==> src/rtl/sprite_plotter_if.sv <==
// -----------------------------------------------------------------------------
// sprite_plotter_if
// Bundles the request, sprite-ROM and framebuffer-write signals of the sprite
// plotter so they travel as one port.
//
//   master : the requester / ROM / framebuffer side
//            drives  start, erase, pos_x, pos_y, fg_color, bg_color, rom_data
//            sees    rom_addr, busy, done, plot, x_out, y_out, color_out
//   slave  : the plotter itself (opposite directions)
// -----------------------------------------------------------------------------
interface sprite_plotter_if #(
   parameter int SPR_W   = 8,
   parameter int ROW_AW  = 4,
   parameter int COLOR_W = 3,
   parameter int X_W     = 8,
   parameter int Y_W     = 7
);
   logic               start;
   logic               erase;
   logic [X_W-1:0]     pos_x;
   logic [Y_W-1:0]     pos_y;
   logic [COLOR_W-1:0] fg_color;
   logic [COLOR_W-1:0] bg_color;
   logic [ROW_AW-1:0]  rom_addr;
   logic [SPR_W-1:0]   rom_data;
   logic               busy;
   logic               done;
   logic               plot;
   logic [X_W-1:0]     x_out;
   logic [Y_W-1:0]     y_out;
   logic [COLOR_W-1:0] color_out;

   modport master (
      output start, erase, pos_x, pos_y, fg_color, bg_color, rom_data,
      input  rom_addr, busy, done, plot, x_out, y_out, color_out
   );

   modport slave (
      input  start, erase, pos_x, pos_y, fg_color, bg_color, rom_data,
      output rom_addr, busy, done, plot, x_out, y_out, color_out
   );
endinterface

==> src/rtl/sprite_plotter.sv <==
// -----------------------------------------------------------------------------
// sprite_plotter
// Renders an SPR_W x SPR_H bitmap from a synchronous sprite ROM into the
// 160x120 framebuffer, one pixel write per cycle. Each row costs two fetch
// cycles followed by SPR_W plot cycles; a single DONE cycle ends the sprite.
// Rows grow upward from the anchor (row r lands on pos_y - r); pixels that fall
// off screen are suppressed but still take their cycle.
//
// Ports:
//   clock     - system clock, rising edge
//   reset     - asynchronous active-high reset
//   bus       - sprite_plotter_if.slave: start/erase/pos/colours request,
//               rom_addr/rom_data sprite ROM port, busy/done status and the
//               plot/x_out/y_out/color_out framebuffer write
//
// Optional build macro:
//   SPRITE_PLOTTER_TRANSPARENT_EN - mask-0 pixels are never written, in either
//                                   mode; cycle count is unchanged.
// -----------------------------------------------------------------------------
module sprite_plotter #(
   parameter int SPR_W    = 8,
   parameter int SPR_H    = 16,
   parameter int ROW_AW   = 4,
   parameter int COLOR_W  = 3,
   parameter int X_W      = 8,
   parameter int Y_W      = 7,
   parameter int SCREEN_W = 160,
   parameter int SCREEN_H = 120
) (
   input  logic           clock,
   input  logic           reset,
   sprite_plotter_if.slave bus
);
   localparam int COL_W = (SPR_W > 1) ? $clog2(SPR_W) : 1;

   typedef enum logic [2:0] {IDLE, FETCH_A, FETCH_D, PLOT, DONE} state_t;
   state_t state_reg, state_next;

   logic [ROW_AW-1:0]  row_reg;
   logic [COL_W-1:0]   col_reg;
   logic [SPR_W-1:0]   shift_reg;
   logic               erase_reg;
   logic [X_W-1:0]     pos_x_reg;
   logic [Y_W-1:0]     pos_y_reg;
   logic [COLOR_W-1:0] fg_reg;
   logic [COLOR_W-1:0] bg_reg;
   logic [ROW_AW-1:0]  rom_addr_reg;
   logic               plot_reg;
   logic [X_W-1:0]     x_out_reg;
   logic [Y_W-1:0]     y_out_reg;
   logic [COLOR_W-1:0] color_out_reg;

   logic               last_col;
   logic               last_row;
   logic               accept;
   logic               pix_en;
   logic [X_W:0]       x_sum;
   logic [Y_W:0]       y_diff;
   logic               on_screen;
   logic               mask;
   logic               pix_write;
   logic [COLOR_W-1:0] pix_color;

   assign last_col = (col_reg == COL_W'(SPR_W - 1));
   assign last_row = (row_reg == ROW_AW'(SPR_H - 1));

   // ---------------- FSM: state register ----------------
   always_ff @(posedge clock or posedge reset) begin
      if (reset)
         state_reg <= IDLE;
      else
         state_reg <= state_next;
   end

   // ---------------- FSM: next state ----------------
   always_comb begin
      state_next = state_reg;
      case (state_reg)
         IDLE:    if (bus.start) state_next = FETCH_A;
         FETCH_A: state_next = FETCH_D;
         FETCH_D: state_next = PLOT;
         PLOT:    if (last_col) state_next = last_row ? DONE : FETCH_A;
         DONE:    state_next = IDLE;
         default: state_next = IDLE;
      endcase
   end

   // ---------------- FSM: outputs ----------------
   always_comb begin
      accept   = 1'b0;
      pix_en   = 1'b0;
      bus.busy = 1'b1;
      bus.done = 1'b0;
      case (state_reg)
         IDLE: begin
            bus.busy = 1'b0;
            accept   = bus.start;
         end
         PLOT:    pix_en   = 1'b1;
         DONE:    bus.done = 1'b1;
         default: ;
      endcase
   end

   // Coordinates are formed one bit wider so that overflow past the right
   // edge and underflow below row 0 show up as a carry/borrow instead of a
   // wrap onto the opposite side of the screen.
   assign x_sum     = {1'b0, pos_x_reg} + (X_W + 1)'(col_reg);
   assign y_diff    = {1'b0, pos_y_reg} - (Y_W + 1)'(row_reg);
   assign on_screen = (x_sum < (X_W + 1)'(SCREEN_W)) && !y_diff[Y_W] &&
                      (y_diff[Y_W-1:0] < Y_W'(SCREEN_H));

   // The row bitmap is shifted left each plot cycle; the MSB is always the
   // mask bit of the current column.
   assign mask      = shift_reg[SPR_W-1];
   assign pix_color = (mask && !erase_reg) ? fg_reg : bg_reg;

`ifdef SPRITE_PLOTTER_TRANSPARENT_EN
   assign pix_write = pix_en && on_screen && mask;
`else
   assign pix_write = pix_en && on_screen;
`endif

   // ---------------- datapath ----------------
   always_ff @(posedge clock or posedge reset) begin
      if (reset) begin
         row_reg       <= '0;
         col_reg       <= '0;
         shift_reg     <= '0;
         erase_reg     <= 1'b0;
         pos_x_reg     <= '0;
         pos_y_reg     <= '0;
         fg_reg        <= '0;
         bg_reg        <= '0;
         rom_addr_reg  <= '0;
         plot_reg      <= 1'b0;
         x_out_reg     <= '0;
         y_out_reg     <= '0;
         color_out_reg <= '0;
      end else begin
         if (accept) begin
            erase_reg    <= bus.erase;
            pos_x_reg    <= bus.pos_x;
            pos_y_reg    <= bus.pos_y;
            fg_reg       <= bus.fg_color;
            bg_reg       <= bus.bg_color;
            row_reg      <= '0;
            rom_addr_reg <= '0;
         end

         // ROM samples rom_addr at the end of FETCH_A; its data is valid
         // throughout FETCH_D and captured here.
         if (state_reg == FETCH_D) begin
            shift_reg <= bus.rom_data;
            col_reg   <= '0;
         end

         if (pix_en) begin
            shift_reg <= shift_reg << 1;
            col_reg   <= col_reg + COL_W'(1);
            // Present the next row address so it is stable during FETCH_A.
            if (last_col && !last_row) begin
               row_reg      <= row_reg + ROW_AW'(1);
               rom_addr_reg <= row_reg + ROW_AW'(1);
            end
         end

         // Write outputs lag the counters by one cycle; coordinates and
         // colour only move on a real write so a clipped pixel never leaves
         // a wrapped coordinate on the bus.
         plot_reg <= pix_write;
         if (pix_write) begin
            x_out_reg     <= x_sum[X_W-1:0];
            y_out_reg     <= y_diff[Y_W-1:0];
            color_out_reg <= pix_color;
         end
      end
   end

   assign bus.rom_addr  = rom_addr_reg;
   assign bus.plot      = plot_reg;
   assign bus.x_out     = x_out_reg;
   assign bus.y_out     = y_out_reg;
   assign bus.color_out = color_out_reg;
endmodule
==> src/flat_wrapper.sv <==
// flat-port wrapper written by rule: the top's interface ports become plain ports
module sprite_plotter_flat 
#(
   parameter int SPR_W    = 8,
   parameter int SPR_H    = 16,
   parameter int ROW_AW   = 4,
   parameter int COLOR_W  = 3,
   parameter int X_W      = 8,
   parameter int Y_W      = 7,
   parameter int SCREEN_W = 160,
   parameter int SCREEN_H = 120
)
  (clock, reset, bus_start, bus_erase, bus_pos_x, bus_pos_y, bus_fg_color, bus_bg_color, bus_rom_data, bus_rom_addr, bus_busy, bus_done, bus_plot, bus_x_out, bus_y_out, bus_color_out);
  sprite_plotter_if #(.SPR_W(SPR_W), .ROW_AW(ROW_AW), .COLOR_W(COLOR_W), .X_W(X_W), .Y_W(Y_W)) bus_i ();
  input  logic clock;
  input  logic reset;
  input wire logic [$bits(bus_i.start)-1:0] bus_start;
  input wire logic [$bits(bus_i.erase)-1:0] bus_erase;
  input wire logic [$bits(bus_i.pos_x)-1:0] bus_pos_x;
  input wire logic [$bits(bus_i.pos_y)-1:0] bus_pos_y;
  input wire logic [$bits(bus_i.fg_color)-1:0] bus_fg_color;
  input wire logic [$bits(bus_i.bg_color)-1:0] bus_bg_color;
  input wire logic [$bits(bus_i.rom_data)-1:0] bus_rom_data;
  output wire logic [$bits(bus_i.rom_addr)-1:0] bus_rom_addr;
  output wire logic [$bits(bus_i.busy)-1:0] bus_busy;
  output wire logic [$bits(bus_i.done)-1:0] bus_done;
  output wire logic [$bits(bus_i.plot)-1:0] bus_plot;
  output wire logic [$bits(bus_i.x_out)-1:0] bus_x_out;
  output wire logic [$bits(bus_i.y_out)-1:0] bus_y_out;
  output wire logic [$bits(bus_i.color_out)-1:0] bus_color_out;
  assign bus_i.start = bus_start;
  assign bus_i.erase = bus_erase;
  assign bus_i.pos_x = bus_pos_x;
  assign bus_i.pos_y = bus_pos_y;
  assign bus_i.fg_color = bus_fg_color;
  assign bus_i.bg_color = bus_bg_color;
  assign bus_i.rom_data = bus_rom_data;
  assign bus_rom_addr = bus_i.rom_addr;
  assign bus_busy = bus_i.busy;
  assign bus_done = bus_i.done;
  assign bus_plot = bus_i.plot;
  assign bus_x_out = bus_i.x_out;
  assign bus_y_out = bus_i.y_out;
  assign bus_color_out = bus_i.color_out;
  sprite_plotter #(.SPR_W(SPR_W), .SPR_H(SPR_H), .ROW_AW(ROW_AW), .COLOR_W(COLOR_W), .X_W(X_W), .Y_W(Y_W), .SCREEN_W(SCREEN_W), .SCREEN_H(SCREEN_H)) u_core (.clock(clock), .reset(reset), .bus(bus_i));
endmodule
==> config.mk <==
export PLATFORM = asap7
export DESIGN_NAME = sprite_plotter_flat
export DESIGN_NICKNAME = d
export VERILOG_FILES = /design/src/rtl/sprite_plotter_if.sv /design/src/rtl/sprite_plotter.sv /design/src/flat_wrapper.sv
export SDC_FILE = /design/constraint.sdc
export NUM_CORES = 1
export LEC_CHECK = 0
export BUFFER_PORTS_ARGS = -buffer_cell BUFx4_ASAP7_75t_R
export CAP_MARGIN = 30
export CORE_MARGIN = 1.2
export CORE_UTILIZATION = 57
export CORNER = TC
export CTS_CLUSTER_SIZE = 14
export DETAILED_ROUTE_END_ITERATION = 10
export GPL_TIMING_DRIVEN = 1
export HOLD_SLACK_MARGIN = 12.0
export PLACE_DENSITY = 0.83
export SETUP_SLACK_MARGIN = 2.0
export SYNTH_ARGS = -nofsm -noshare
export SYNTH_HDL_FRONTEND = slang
export SYNTH_SLANG_ARGS = --single-unit
==> constraint.sdc <==
# times in ps, capacitances in fF
create_clock -name clock -period 560 [get_ports clock]
set_input_delay 112 -clock clock [delete_from_list [all_inputs] [get_ports clock]]
set_output_delay 112 -clock clock [all_outputs]
set_load 1 [all_outputs]
; After elaboration in Yosys (flattened, before gate mapping)
; Index checks and enable logic that the tools add are counted.
[classes]
order_cmp = 2
reduce_logical = 11
eq_ne = 8
addsub = 4
muxes = 19
[op_table]
columns = cell, count
row1 = 4-bit 2-to-1 mux, 6
row2 = 3-bit 2-to-1 mux, 6
row3 = 8-bit 2-to-1 mux, 2
row4 = 3-bit one-hot mux with 4 select lines, 1
row5 = 8-bit by 3-bit adder with 9-bit output, 1
row6 = 9-bit by 8-bit less-than comparator with 1-bit output (second input constant), 1
row7 = 7-bit by 4-bit subtractor with 8-bit output, 1
row8 = 7-bit less-than comparator (second input constant), 1
row9 = 3-bit by 2-bit == test with 1-bit output (second input constant), 2
row10 = 3-bit == test (second input constant), 2
row11 = 1-bit logical AND, 5
row12 = 4-bit by 1-bit adder with 4-bit output (second input constant), 1
row13 = 4-bit == test (second input constant), 1
row14 = 1-bit 2-to-1 mux, 4
row15 = 3-bit by 1-bit adder with 3-bit output (second input constant), 1
row16 = 3-bit by 1-bit == test with 1-bit output (second input constant), 1
row17 = 1-bit logical NOT, 3
row18 = 3-bit logical NOT, 1
row19 = 2-bit by 1-bit != test with 1-bit output (second input constant), 1
row20 = 2-bit != test (second input constant), 1
row21 = 2-bit AND reduction, 1
row22 = 2-bit nonzero test, 1
[word_totals]
in_bits = 33
word_cells = 58
ff_bits = 63
out_inout_bits = 25

; Depth between registers and ports, before layout
; Gate-level depths: netlist (run 1).
[depth]
depth_word = 5
mapped_depth = 12
mapped_depth_nobuf = 10

; Least setup slack after synthesis (run 1)
; No wires, ideal clock.
[synth_path]
path_kind = reg-to-reg
startpoint = reg u_core.row_reg[0]
endpoint = reg u_core.x_out_reg[0] (netlist: u_core.bus.x_out[0])
path_slack_ps = 118.7
t_required_ps = 541.2
arrival_time_ps = 422.5
synth_period_minus_slack_ps = 441.3
stages_incl_launch_ff = 13
setup_time_ps = 18.8
path_buffers = 2
path_cell_list = DFFASRHQNx1 BUFx2 INVx1 AND2x2 FAx1 FAx1 XNOR2x2 XNOR2x2 NOR3x1 AOI211x1 NAND2x2 BUFx12f OA21x2
[synth_via]
elab_chain_len = 5
elab_cells_between_ends = 6
classes_between = add/sub (1) / order compare (1) / reduce/logical (4)
[synth_rtl]
columns = element, line_no
row1 = "start, declared", sprite_plotter.sv:39  ; logic [ROW_AW-1:0] row_reg;
row2 = "start signal, assigned", sprite_plotter.sv:163  ; row_reg <= row_reg + ROW_AW'(1);
row3 = 7-bit by 4-bit subtractor with 8-bit output (*), sprite_plotter.sv:109  ; assign y_diff = {1'b0, pos_y_reg} - (Y_W + 1)'(row_reg);
row4 = branches (longest 2 deep; another with 7-bit less-than comparator), -
row5 = 1-bit logical AND (*), sprite_plotter.sv:110  ; assign on_screen = (x_sum < (X_W + 1)'(SCREEN_W)) && !y_diff[Y_W] &&
row6 = 1-bit logical AND (*), sprite_plotter.sv:121  ; assign pix_write = pix_en && on_screen;
row7 = "end signal, assigned", sprite_plotter.sv:173  ; x_out_reg <= x_sum[X_W-1:0];
row8 = "end, declared", sprite_plotter.sv:49  ; logic [X_W-1:0] x_out_reg;
; Mark *: on every way between the ends.
; A chain may end at the register's enable or synchronous reset.

; Final worst setup path (run 1)
[layout_path]
startpoint = reg u_core.row_reg[0]
endpoint = reg u_core.x_out_reg[2] (netlist: u_core.bus.x_out[2])
; The elaborated chain is that of the path after synthesis.

==> results_dict.tcl, run 1 <==
set metrics [dict create \
    dieArea_um2 134.4 \
    post-cts-setup-buffers 0 \
    synth_top_area_cell "DFFASRHQNx1" \
    startpoint_type "flop" \
    postRouteAntennaNets 0 \
    syn_inst 318 \
    first_iter_violations 119 \
    crit_type "flop to flop" \
    postSynthAreaPerCell_um2 0.1515 \
    power.internal_mw 0.5235 \
    cp_data_arrival_time_ps 489 \
    rows 33 \
    switchingPower_mw 0.3087 \
    postCtsHoldBufs 0 \
    fin_hold_ws_ps 55.55 \
    power_mw 0.8323 \
    endpoint_kind "flop" \
    clock_skew_ps 6.208 \
    initial_utilization_pct 59.26 \
    grt_pass1_vias 3079 \
    irDropWorstVdd_uv 4101 \
    dieWidth_um 11.59 \
    finalCritPeriodShare_pct 79.72 \
    p_seq_share_pct 35.5 \
    p_leak_nw 39.99 \
    grt_pass1_wl_um 1413 \
    clkLatencyLatePin_ps 62 \
    finalHoldViolCount 0 \
    antenna-diode-count 0 \
    drv_cap 0 \
    nFillCells 415 \
    fin_nets 472 \
    vias_per_cell 6.383 \
    hpwl_um 628.2 \
    slew_viol_final 0 \
    drt_first_pass_iters 2 \
    drt-total-wl_um 830 \
    core-area_um2 81.31 \
    synth_area_leaders "DFFASRHQNx1 50%, OA21x2 6.6%, NAND2x1 5.8%" \
    cts_buffer_depth 2 \
    synth.distinct_cells 32 \
    syn2layout_area_growth_pct 22.81 \
    yosysMostFrequentCell "DFFASRHQNx1" \
    io_pins 58 \
    fin_cells 507 \
    pwr-share-clk_pct 11.7 \
    worst_pin_slew_ps 185.5 \
    cts_resized 0 \
    portBuffers 57 \
    clk_pin_slew_ps 31 \
    grt_use_total_pct 7.861 \
    final_core_util_pct 72.78 \
    worstPathRequired_ps 603 \
    yosysSeqAreaShare_pct 49.56 \
    drive_gt1_share_pct 32.88 \
    async_flop_share_pct 100.0 \
    fp.dieH_um 11.59 \
    critPathBufInv 1 \
    r2r_slack_ps 114 \
    setup_viol 0 \
    routabilityCongestion 0.5565 \
    slowest_delay_ps 93 \
    rsz0062_at_grt "no" \
    place_inst 491 \
    cts_made_buffers 9 \
    p_comb_share_pct 52.8 \
    switching_share_pct 37.09 \
    synth_seq_cells 63 \
    critical_path.slowest_cell "DFFASRHQNx1" \
    cp_cell_sequence "INVx1 > AND2x2 > FAx1 > FAx1 > XNOR2x2 > XNOR2x2 > NOR3x1 > AOI211x1 > NAND2x2 > OA21x2" \
    period_minus_slack_ps 446.4 \
    status "completed" \
    hold_path.class "flop to flop" \
    wl_per_cell_um 1.637 \
    yosysWarnings 1 \
    fmax_mhz 2240 \
    cp_top_family "simple AND/OR/NAND/NOR gates" \
    cts_root_buf "BUFx2" \
    htree_levels 3 \
    grt.overflow.total 0 \
    syn_area_um2 48.19 \
    relSlewSlack_pct 42.03 \
    cp_max_fo 19 \
    finalSetupTns_ps 0 \
    cts_tree "done" \
    multiInputGateArea_um2 20.91 \
    grt_max_degree 43 \
    vias 3236 \
    cts_sinks 63 \
    synth.top_cell.area_share_pct 49.56 \
    yosys_most_used_dff "DFFASRHQNx1" \
    drc 0 \
    synthTopCellsByCount "63 x DFFASRHQNx1, 43 x INVx1, 32 x NAND2x1" \
    seq_area_um2 23.88 \
    power_density_mw_per_mm2 14060 \
]
## metal layers
layer,vias to the layer above,GRT usage [%],wire [um]
M6,0,0,0
M2,1794,18.24,298
M7,-,0,0
M5,0,2.853,37
M1,1225,-,-
M4,37,2.677,87
M3,180,15.04,406
## cell families after synthesis
kind of cell,synth area share [%]
compound gates,21.60
simple gates,15.28
flops,49.56
buf+inv,6.959
xor+xnor,4.690
fa+ha+maj,1.815
other cells,0.09077
## per-stage QoR
stage	worst slack (ps)	area, um^2
final	113.6	59.18
after global routing	97.72	59.18
after CTS	111.3	59.18
after detailed placement	118.2	57.45
after global placement	134.8	57.45
after floorplan	118.7	50.90
## area by class of cell
class                      count  share of cell area (%)
tap                           66                   3.252
clock inverter                 1                  0.1232
inverter                      43                   3.203
sequential                    63                   40.35
multi-input combinational    196                   35.33
timing repair buffer          60                   10.27
tie                           63                   4.656
clock buffer                  15                   2.809
## worst paths after layout
| check | startpoint | to | cells after the start |
|---|---|---|---|
| setup reg to reg | u_core.row_reg[0] | u_core.bus.x_out[2] | 10 |
| max in group asynchronous | reset | u_core.col_reg[2] | 3 |
| hold reg to reg | u_core.bus.rom_addr[3] | u_core.bus.rom_addr[3] | 1 |
| hold / removal | u_core.bus.rom_addr[3] | u_core.bus.rom_addr[3] | 1 |
| setup / recovery | u_core.row_reg[0] | u_core.bus.x_out[2] | 10 |
| min in group asynchronous | reset | u_core.bus.plot | 2 |
## worst register-to-register path, delay by kind of cell, from the launching register on
| kind | cells | stage delay (ps) |
|---|---|---|
| buf+inv | 1 | 24 |
| simple gates | 3 | 97 |
| flops | 1 | 93 |
| xor+xnor | 2 | 73 |
| fa+ha+maj | 2 | 65 |
| compound gates | 2 | 74 |
## layout by cell type (no fill, tap or decap)
master and instances:
XNOR2x1 1, BUFx10 2, INVx3 1, OA31x2 1, DFFASRHQNx1 63, AO21x1 25, NOR3x1 1, AND3x1 18
AND4x1 2, NAND2x2 1, MAJx2 2, BUFx4 57, BUFx2 10, TIEHIx1 63, OAI22x1 4, AND2x2 6
INVx2 1, FAx1 3, OR4x1 2, OA211x2 10, BUFx3 3, NOR2x1 5, OR3x1 8, OR5x1 3
OA222x2 1, OA21x2 31, XNOR2x2 10, BUFx8 3, XOR2x2 3, INVx1 42, OR2x2 3, NAND2x1 32
OAI21x1 7, AOI21x1 15, AOI211x1 2
## power by group through the flow
stage               sequential, mW  combinational (mW)  clock (mW)
floorplan                    0.280               0.402           0
global placement             0.298               0.433           0
detailed placement           0.300               0.441           0
CTS                          0.296               0.442      0.0979
global route                 0.301               0.462       0.102
finish                       0.295               0.440      0.0974
Note: power is estimated with default switching activity, not from simulation.
==> run 2: changes to the inputs <==
==> constraint.sdc (replaced) <==
# times in ps, capacitances in fF
create_clock -name clock -period 428 [get_ports clock]
set_input_delay 85.6 -clock clock [delete_from_list [all_inputs] [get_ports clock]]
set_output_delay 85.6 -clock clock [all_outputs]
set_load 1 [all_outputs]
==> run 2 against run 1 <==
Clock skew is 1.1 ps lower. Setup slack got worse by 93 ps. Via count rose by 1.1%. Clock-buffer cell count is 1 lower. Core utilization increased by 0.38 points. Maximum frequency increased by 9.5%. Critical endpoint is now u_core.bus.y_out[4]. Routed wire length up 2.8%. Highest routed layer unchanged.
==> results_dict.tcl, run 2 (synthesis results as in run 1) <==
set metrics [dict create \
    status "completed" \
    fin_nets 478 \
    htree_levels 3 \
    grt_pass1_wl_um 1431 \
    fmax_mhz 2454 \
    drt-total-wl_um 853 \
    fin_hold_ws_ps 34.94 \
    cts_sinks 63 \
    rsz0062_at_grt "no" \
    vias 3271 \
    portBuffers 57 \
    routabilityCongestion 0.5651 \
    cts_root_buf "BUFx2" \
    p_leak_nw 40.55 \
    clk_pin_slew_ps 29 \
    grt_pass1_vias 3234 \
    hold_path.class "input pin to asynchronous set/reset pin" \
    wl_per_cell_um 1.669 \
    syn2layout_area_growth_pct 23.45 \
    placed_cell_area_um2 58.06 \
    post-cts-setup-buffers 0 \
    first_iter_violations 133 \
    drc 0 \
    clock_skew_ps 5.102 \
    grt.overflow.total 0 \
    startpoint_type "flop" \
    setup_viol 0 \
    crit_type "flop to flop" \
    core-area_um2 81.31 \
    finalHoldViolCount 0 \
    postRouteAntennaNets 0 \
    antenna-diode-count 0 \
    drt_first_pass_iters 4 \
    final_core_util_pct 73.16 \
    worstPathRequired_ps 472 \
    drive_gt1_share_pct 33.71 \
    vias_per_cell 6.401 \
    period_minus_slack_ps 407.6 \
    power_density_mw_per_mm2 18270 \
    drv_cap 0 \
    initial_utilization_pct 59.26 \
    relSlewSlack_pct 49.55 \
    grt_max_degree 53 \
    cts_made_buffers 9 \
    dieArea_um2 134.4 \
    io_pins 58 \
    layout_common_cells "63 x DFFASRHQNx1, 63 x TIEHIx1, 57 x BUFx4" \
    fp.dieH_um 11.59 \
    rows 33 \
    cts_resized 0 \
    finalCritPeriodShare_pct 95.22 \
    slew_viol_final 0 \
    cp_max_fo 19 \
    grt_use_total_pct 8.008 \
    cts_tree "done" \
    cts_buffer_depth 2 \
    clkLatencyLatePin_ps 61 \
    place_inst 497 \
    irDropWorstVdd_uv 5525 \
    worst_pin_slew_ps 161.4 \
    fin_cells 511 \
    postCtsHoldBufs 0 \
    hpwl_um 648.3 \
    endpoint_kind "flop" \
    postLayoutCellArea_um2 59.49 \
    dieWidth_um 11.59 \
    cp_data_arrival_time_ps 452 \
]
run 2: worst paths after layout:
kind                                                end  depth (start not counted)                start  slack, ps
worst min-delay path            u_core.bus.color_out[0]                          2                reset         35
worst max-delay path                u_core.bus.y_out[4]                          9  u_core.pos_y_reg[0]         20
worst max register to register      u_core.bus.y_out[4]                          9  u_core.pos_y_reg[0]         20
max in group asynchronous             u_core.col_reg[1]                          3                reset        278
min in group clock                     u_core.fg_reg[1]                          2      bus_fg_color[1]         49
worst min register to register      u_core.shift_reg[5]                          1  u_core.shift_reg[5]         55
run 2: critical path, stage by stage, from the launching register on:
cell	delay, ps
DFFASRHQNx1	77
AND2x4	29
FAx1	36
FAx1	30
XNOR2x2	35
XNOR2x2	37
NOR3x1	16
AOI211x1	33
NAND2x2	55
OA31x2	42
run 2: layout make-up:
cell class | instances | area, um^2
repair buffers | 66 | 6.605
tie cells | 63 | 2.756
fillers | 437 | 21.83
flip-flops and latches | 63 | 23.88
multi-input cells | 196 | 20.97
inverters | 43 | 1.925
clock buffers | 14 | 1.429
well taps | 66 | 1.925
run 2: where the power goes:
part	internal, mW	switching [mW]
logic	0.329	0.276
clock network	0.0543	0.0575
registers	0.299	0.0720
total	0.681	0.405
run 2: routing by layer:
| layer | vias to the layer above | routed length, um | GRT usage, % |
|---|---|---|---|
| M1 | 1236 | - | - |
| M2 | 1801 | 293 | 17.68 |
| M3 | 195 | 432 | 16.17 |
| M4 | 39 | 93 | 2.589 |
| M5 | 0 | 34 | 2.914 |
| M6 | 0 | 0 | 0 |
| M7 | - | 0 | 0 |
run 2: through the flow:
stage	setup WS (ps)	power, mW	setup TNS [ps]
floorplan	-3.427	0.8973	-6.759
global placement	34.23	0.9679	0
detailed placement	23.15	0.9818	0
CTS	17.96	1.089	0
global route	7.593	1.128	0
finish	20.45	1.087	0
==> run 3: changes to the inputs <==
--- a/config.mk
+++ b/config.mk
@@ -5,7 +5,7 @@
 export SDC_FILE = /design/constraint.sdc
 export NUM_CORES = 1
 export LEC_CHECK = 0
-export BUFFER_PORTS_ARGS = -buffer_cell BUFx4_ASAP7_75t_R
+export BUFFER_PORTS_ARGS = -buffer_cell BUFx2_ASAP7_75t_R
 export CAP_MARGIN = 30
 export CORE_MARGIN = 1.2
 export CORE_UTILIZATION = 57
==> run 3 against run 2 <==
Cell count is the same. Setup slack gained 4.3 ps. Global-route usage shrank 0.14 points. Clock power shrank 7%. Die area is the same. Largest power group unchanged.
==> results_dict.tcl, run 3 (synthesis results as in run 1) <==
set metrics [dict create \
    syn2layout_area_growth_pct 19.70 \
    gr-usage-m4_pct 2.295 \
    wl_m4_um 88 \
    endpoint_kind "flop" \
    rows 33 \
    cts_root_buf "BUFx2" \
    irDropWorstVdd_uv 6781 \
    reg2reg_depth 9 \
    m3_length_um 403 \
    multiInputGateArea_um2 20.97 \
    grt_pass1_wl_um 1403 \
    rsz0062_at_grt "no" \
    slew_viol_final 0 \
    globalRoute.busiestLayer "M2" \
    grt_max_degree 53 \
    fmax_mhz 2480 \
    cts_made_buffers 9 \
    startpoint_type "flop" \
    p_leak_nw 37.17 \
    worstPathRequired_ps 472 \
    post-cts-setup-buffers 0 \
    cts_resized 0 \
    power_density_mw_per_mm2 18310 \
    pwr-share-clk_pct 9.8 \
    cts_buffer_depth 2 \
    clock_skew_ps 5.948 \
    dieWidth_um 11.59 \
    postRouteAntennaNets 0 \
    cp_max_fo 19 \
    routedLengthm2_um 305 \
    routabilityCongestion 0.5734 \
    hold_path.class "input pin to asynchronous set/reset pin" \
    final_common_cell "BUFx2" \
    grt_util_m2_pct 17.99 \
    drive_gt1_share_pct 33.71 \
    cts_sinks 63 \
    core-area_um2 81.31 \
    drt-total-wl_um 836 \
    p_comb_share_pct 55.0 \
    switching_share_pct 38.16 \
    cp_data_arrival_time_ps 448 \
    switchingPower_mw 0.4031 \
    finalSetupTns_ps 0 \
    dieArea_um2 134.4 \
    hpwl_um 634.3 \
    worst_pin_slew_ps 164.8 \
    drv_cap 0 \
    relSlewSlack_pct 48.50 \
    finalCritPeriodShare_pct 94.21 \
    htree_levels 3 \
    fin_hold_ws_ps 26.55 \
    gr-usage-m3_pct 15.19 \
    vias 3260 \
    first_iter_violations 112 \
    drt_first_pass_iters 3 \
    crit_type "flop to flop" \
    fp.dieH_um 11.59 \
    nFillCells 456 \
    postCtsHoldBufs 0 \
    portBuffers 57 \
    initial_utilization_pct 59.26 \
    fin_cells 511 \
    grt.overflow.total 0 \
    power.internal_mw 0.6531 \
    layout_common_cells "69 x BUFx2, 63 x DFFASRHQNx1, 63 x TIEHIx1" \
    seq_area_um2 23.88 \
    place_inst 497 \
    finalHoldViolCount 0 \
    setup_viol 0 \
    grt_pass1_vias 3117 \
    clk_pin_slew_ps 30 \
    vias_per_cell 6.380 \
    fin_nets 478 \
    cts_tree "done" \
    drc 0 \
    io_pins 58 \
    period_minus_slack_ps 403.2 \
    status "completed" \
    wl_per_cell_um 1.636 \
    grt_use_total_pct 7.868 \
    antenna-diode-count 0 \
    clkLatencyLatePin_ps 61 \
    p_seq_share_pct 35.1 \
]
-- run 3: per-stage QoR --
stage	instance area (um^2)	power, mW	util (%)	worst slack [ps]
2_1_floorplan	51.06	0.8973	-	-3.427
6_report	57.68	1.056	70.93	24.77
4_1_cts	57.68	1.059	70.93	22.29
3_5_place_dp	56.40	0.9591	69.36	27.58
3_3_place_gp	56.40	0.9462	69.36	34.73
5_1_grt	57.68	1.099	70.93	11.87
-- run 3: worst max-delay path: stages (launching register included) --
cell and delay (ps):
DFFASRHQNx1 76, AND2x4 29, FAx1 36, FAx1 29, XNOR2x2 35, XNOR2x2 37
NOR3x1 15, AOI211x1 32, NAND2x2 54, OA31x2 42
-- run 3: per-layer routing --
layer	part of all wire (%)	up-vias
M7	0	-
M6	0	0
M5	4.7	0
M4	11	38
M3	48	193
M2	36	1794
M1	-	1235
-- run 3: power by group through the flow --
stage / logic (mW) / clock network, mW / registers (mW)
6_report: 0.581 / 0.104 / 0.371
5_1_grt: 0.612 / 0.110 / 0.377
4_1_cts: 0.583 / 0.105 / 0.371
3_5_place_dp: 0.582 / 0 / 0.377
3_3_place_gp: 0.571 / 0 / 0.375
2_1_floorplan: 0.530 / 0 / 0.367
-- run 3: worst paths after layout --
kind                                      from                   to  slack [ps]
min                                      reset      u_core.bus.plot          27
min in group clock             bus_bg_color[0]     u_core.bg_reg[0]          42
max in group asynchronous                reset  u_core.state_reg[1]         281
max reg2reg                u_core.pos_y_reg[0]  u_core.bus.y_out[4]          25
min reg2reg                u_core.shift_reg[6]  u_core.shift_reg[6]          55
max                        u_core.pos_y_reg[0]  u_core.bus.y_out[4]          25
-- run 3: area by class of cell --
cell class | count | area share [%]
sequential | 63 | 41.41
multi-input combinational | 196 | 36.35
timing repair buffer | 66 | 8.569
clock buffer | 14 | 2.224
tie | 63 | 4.778
inverter | 43 | 3.337
tap | 66 | 3.337
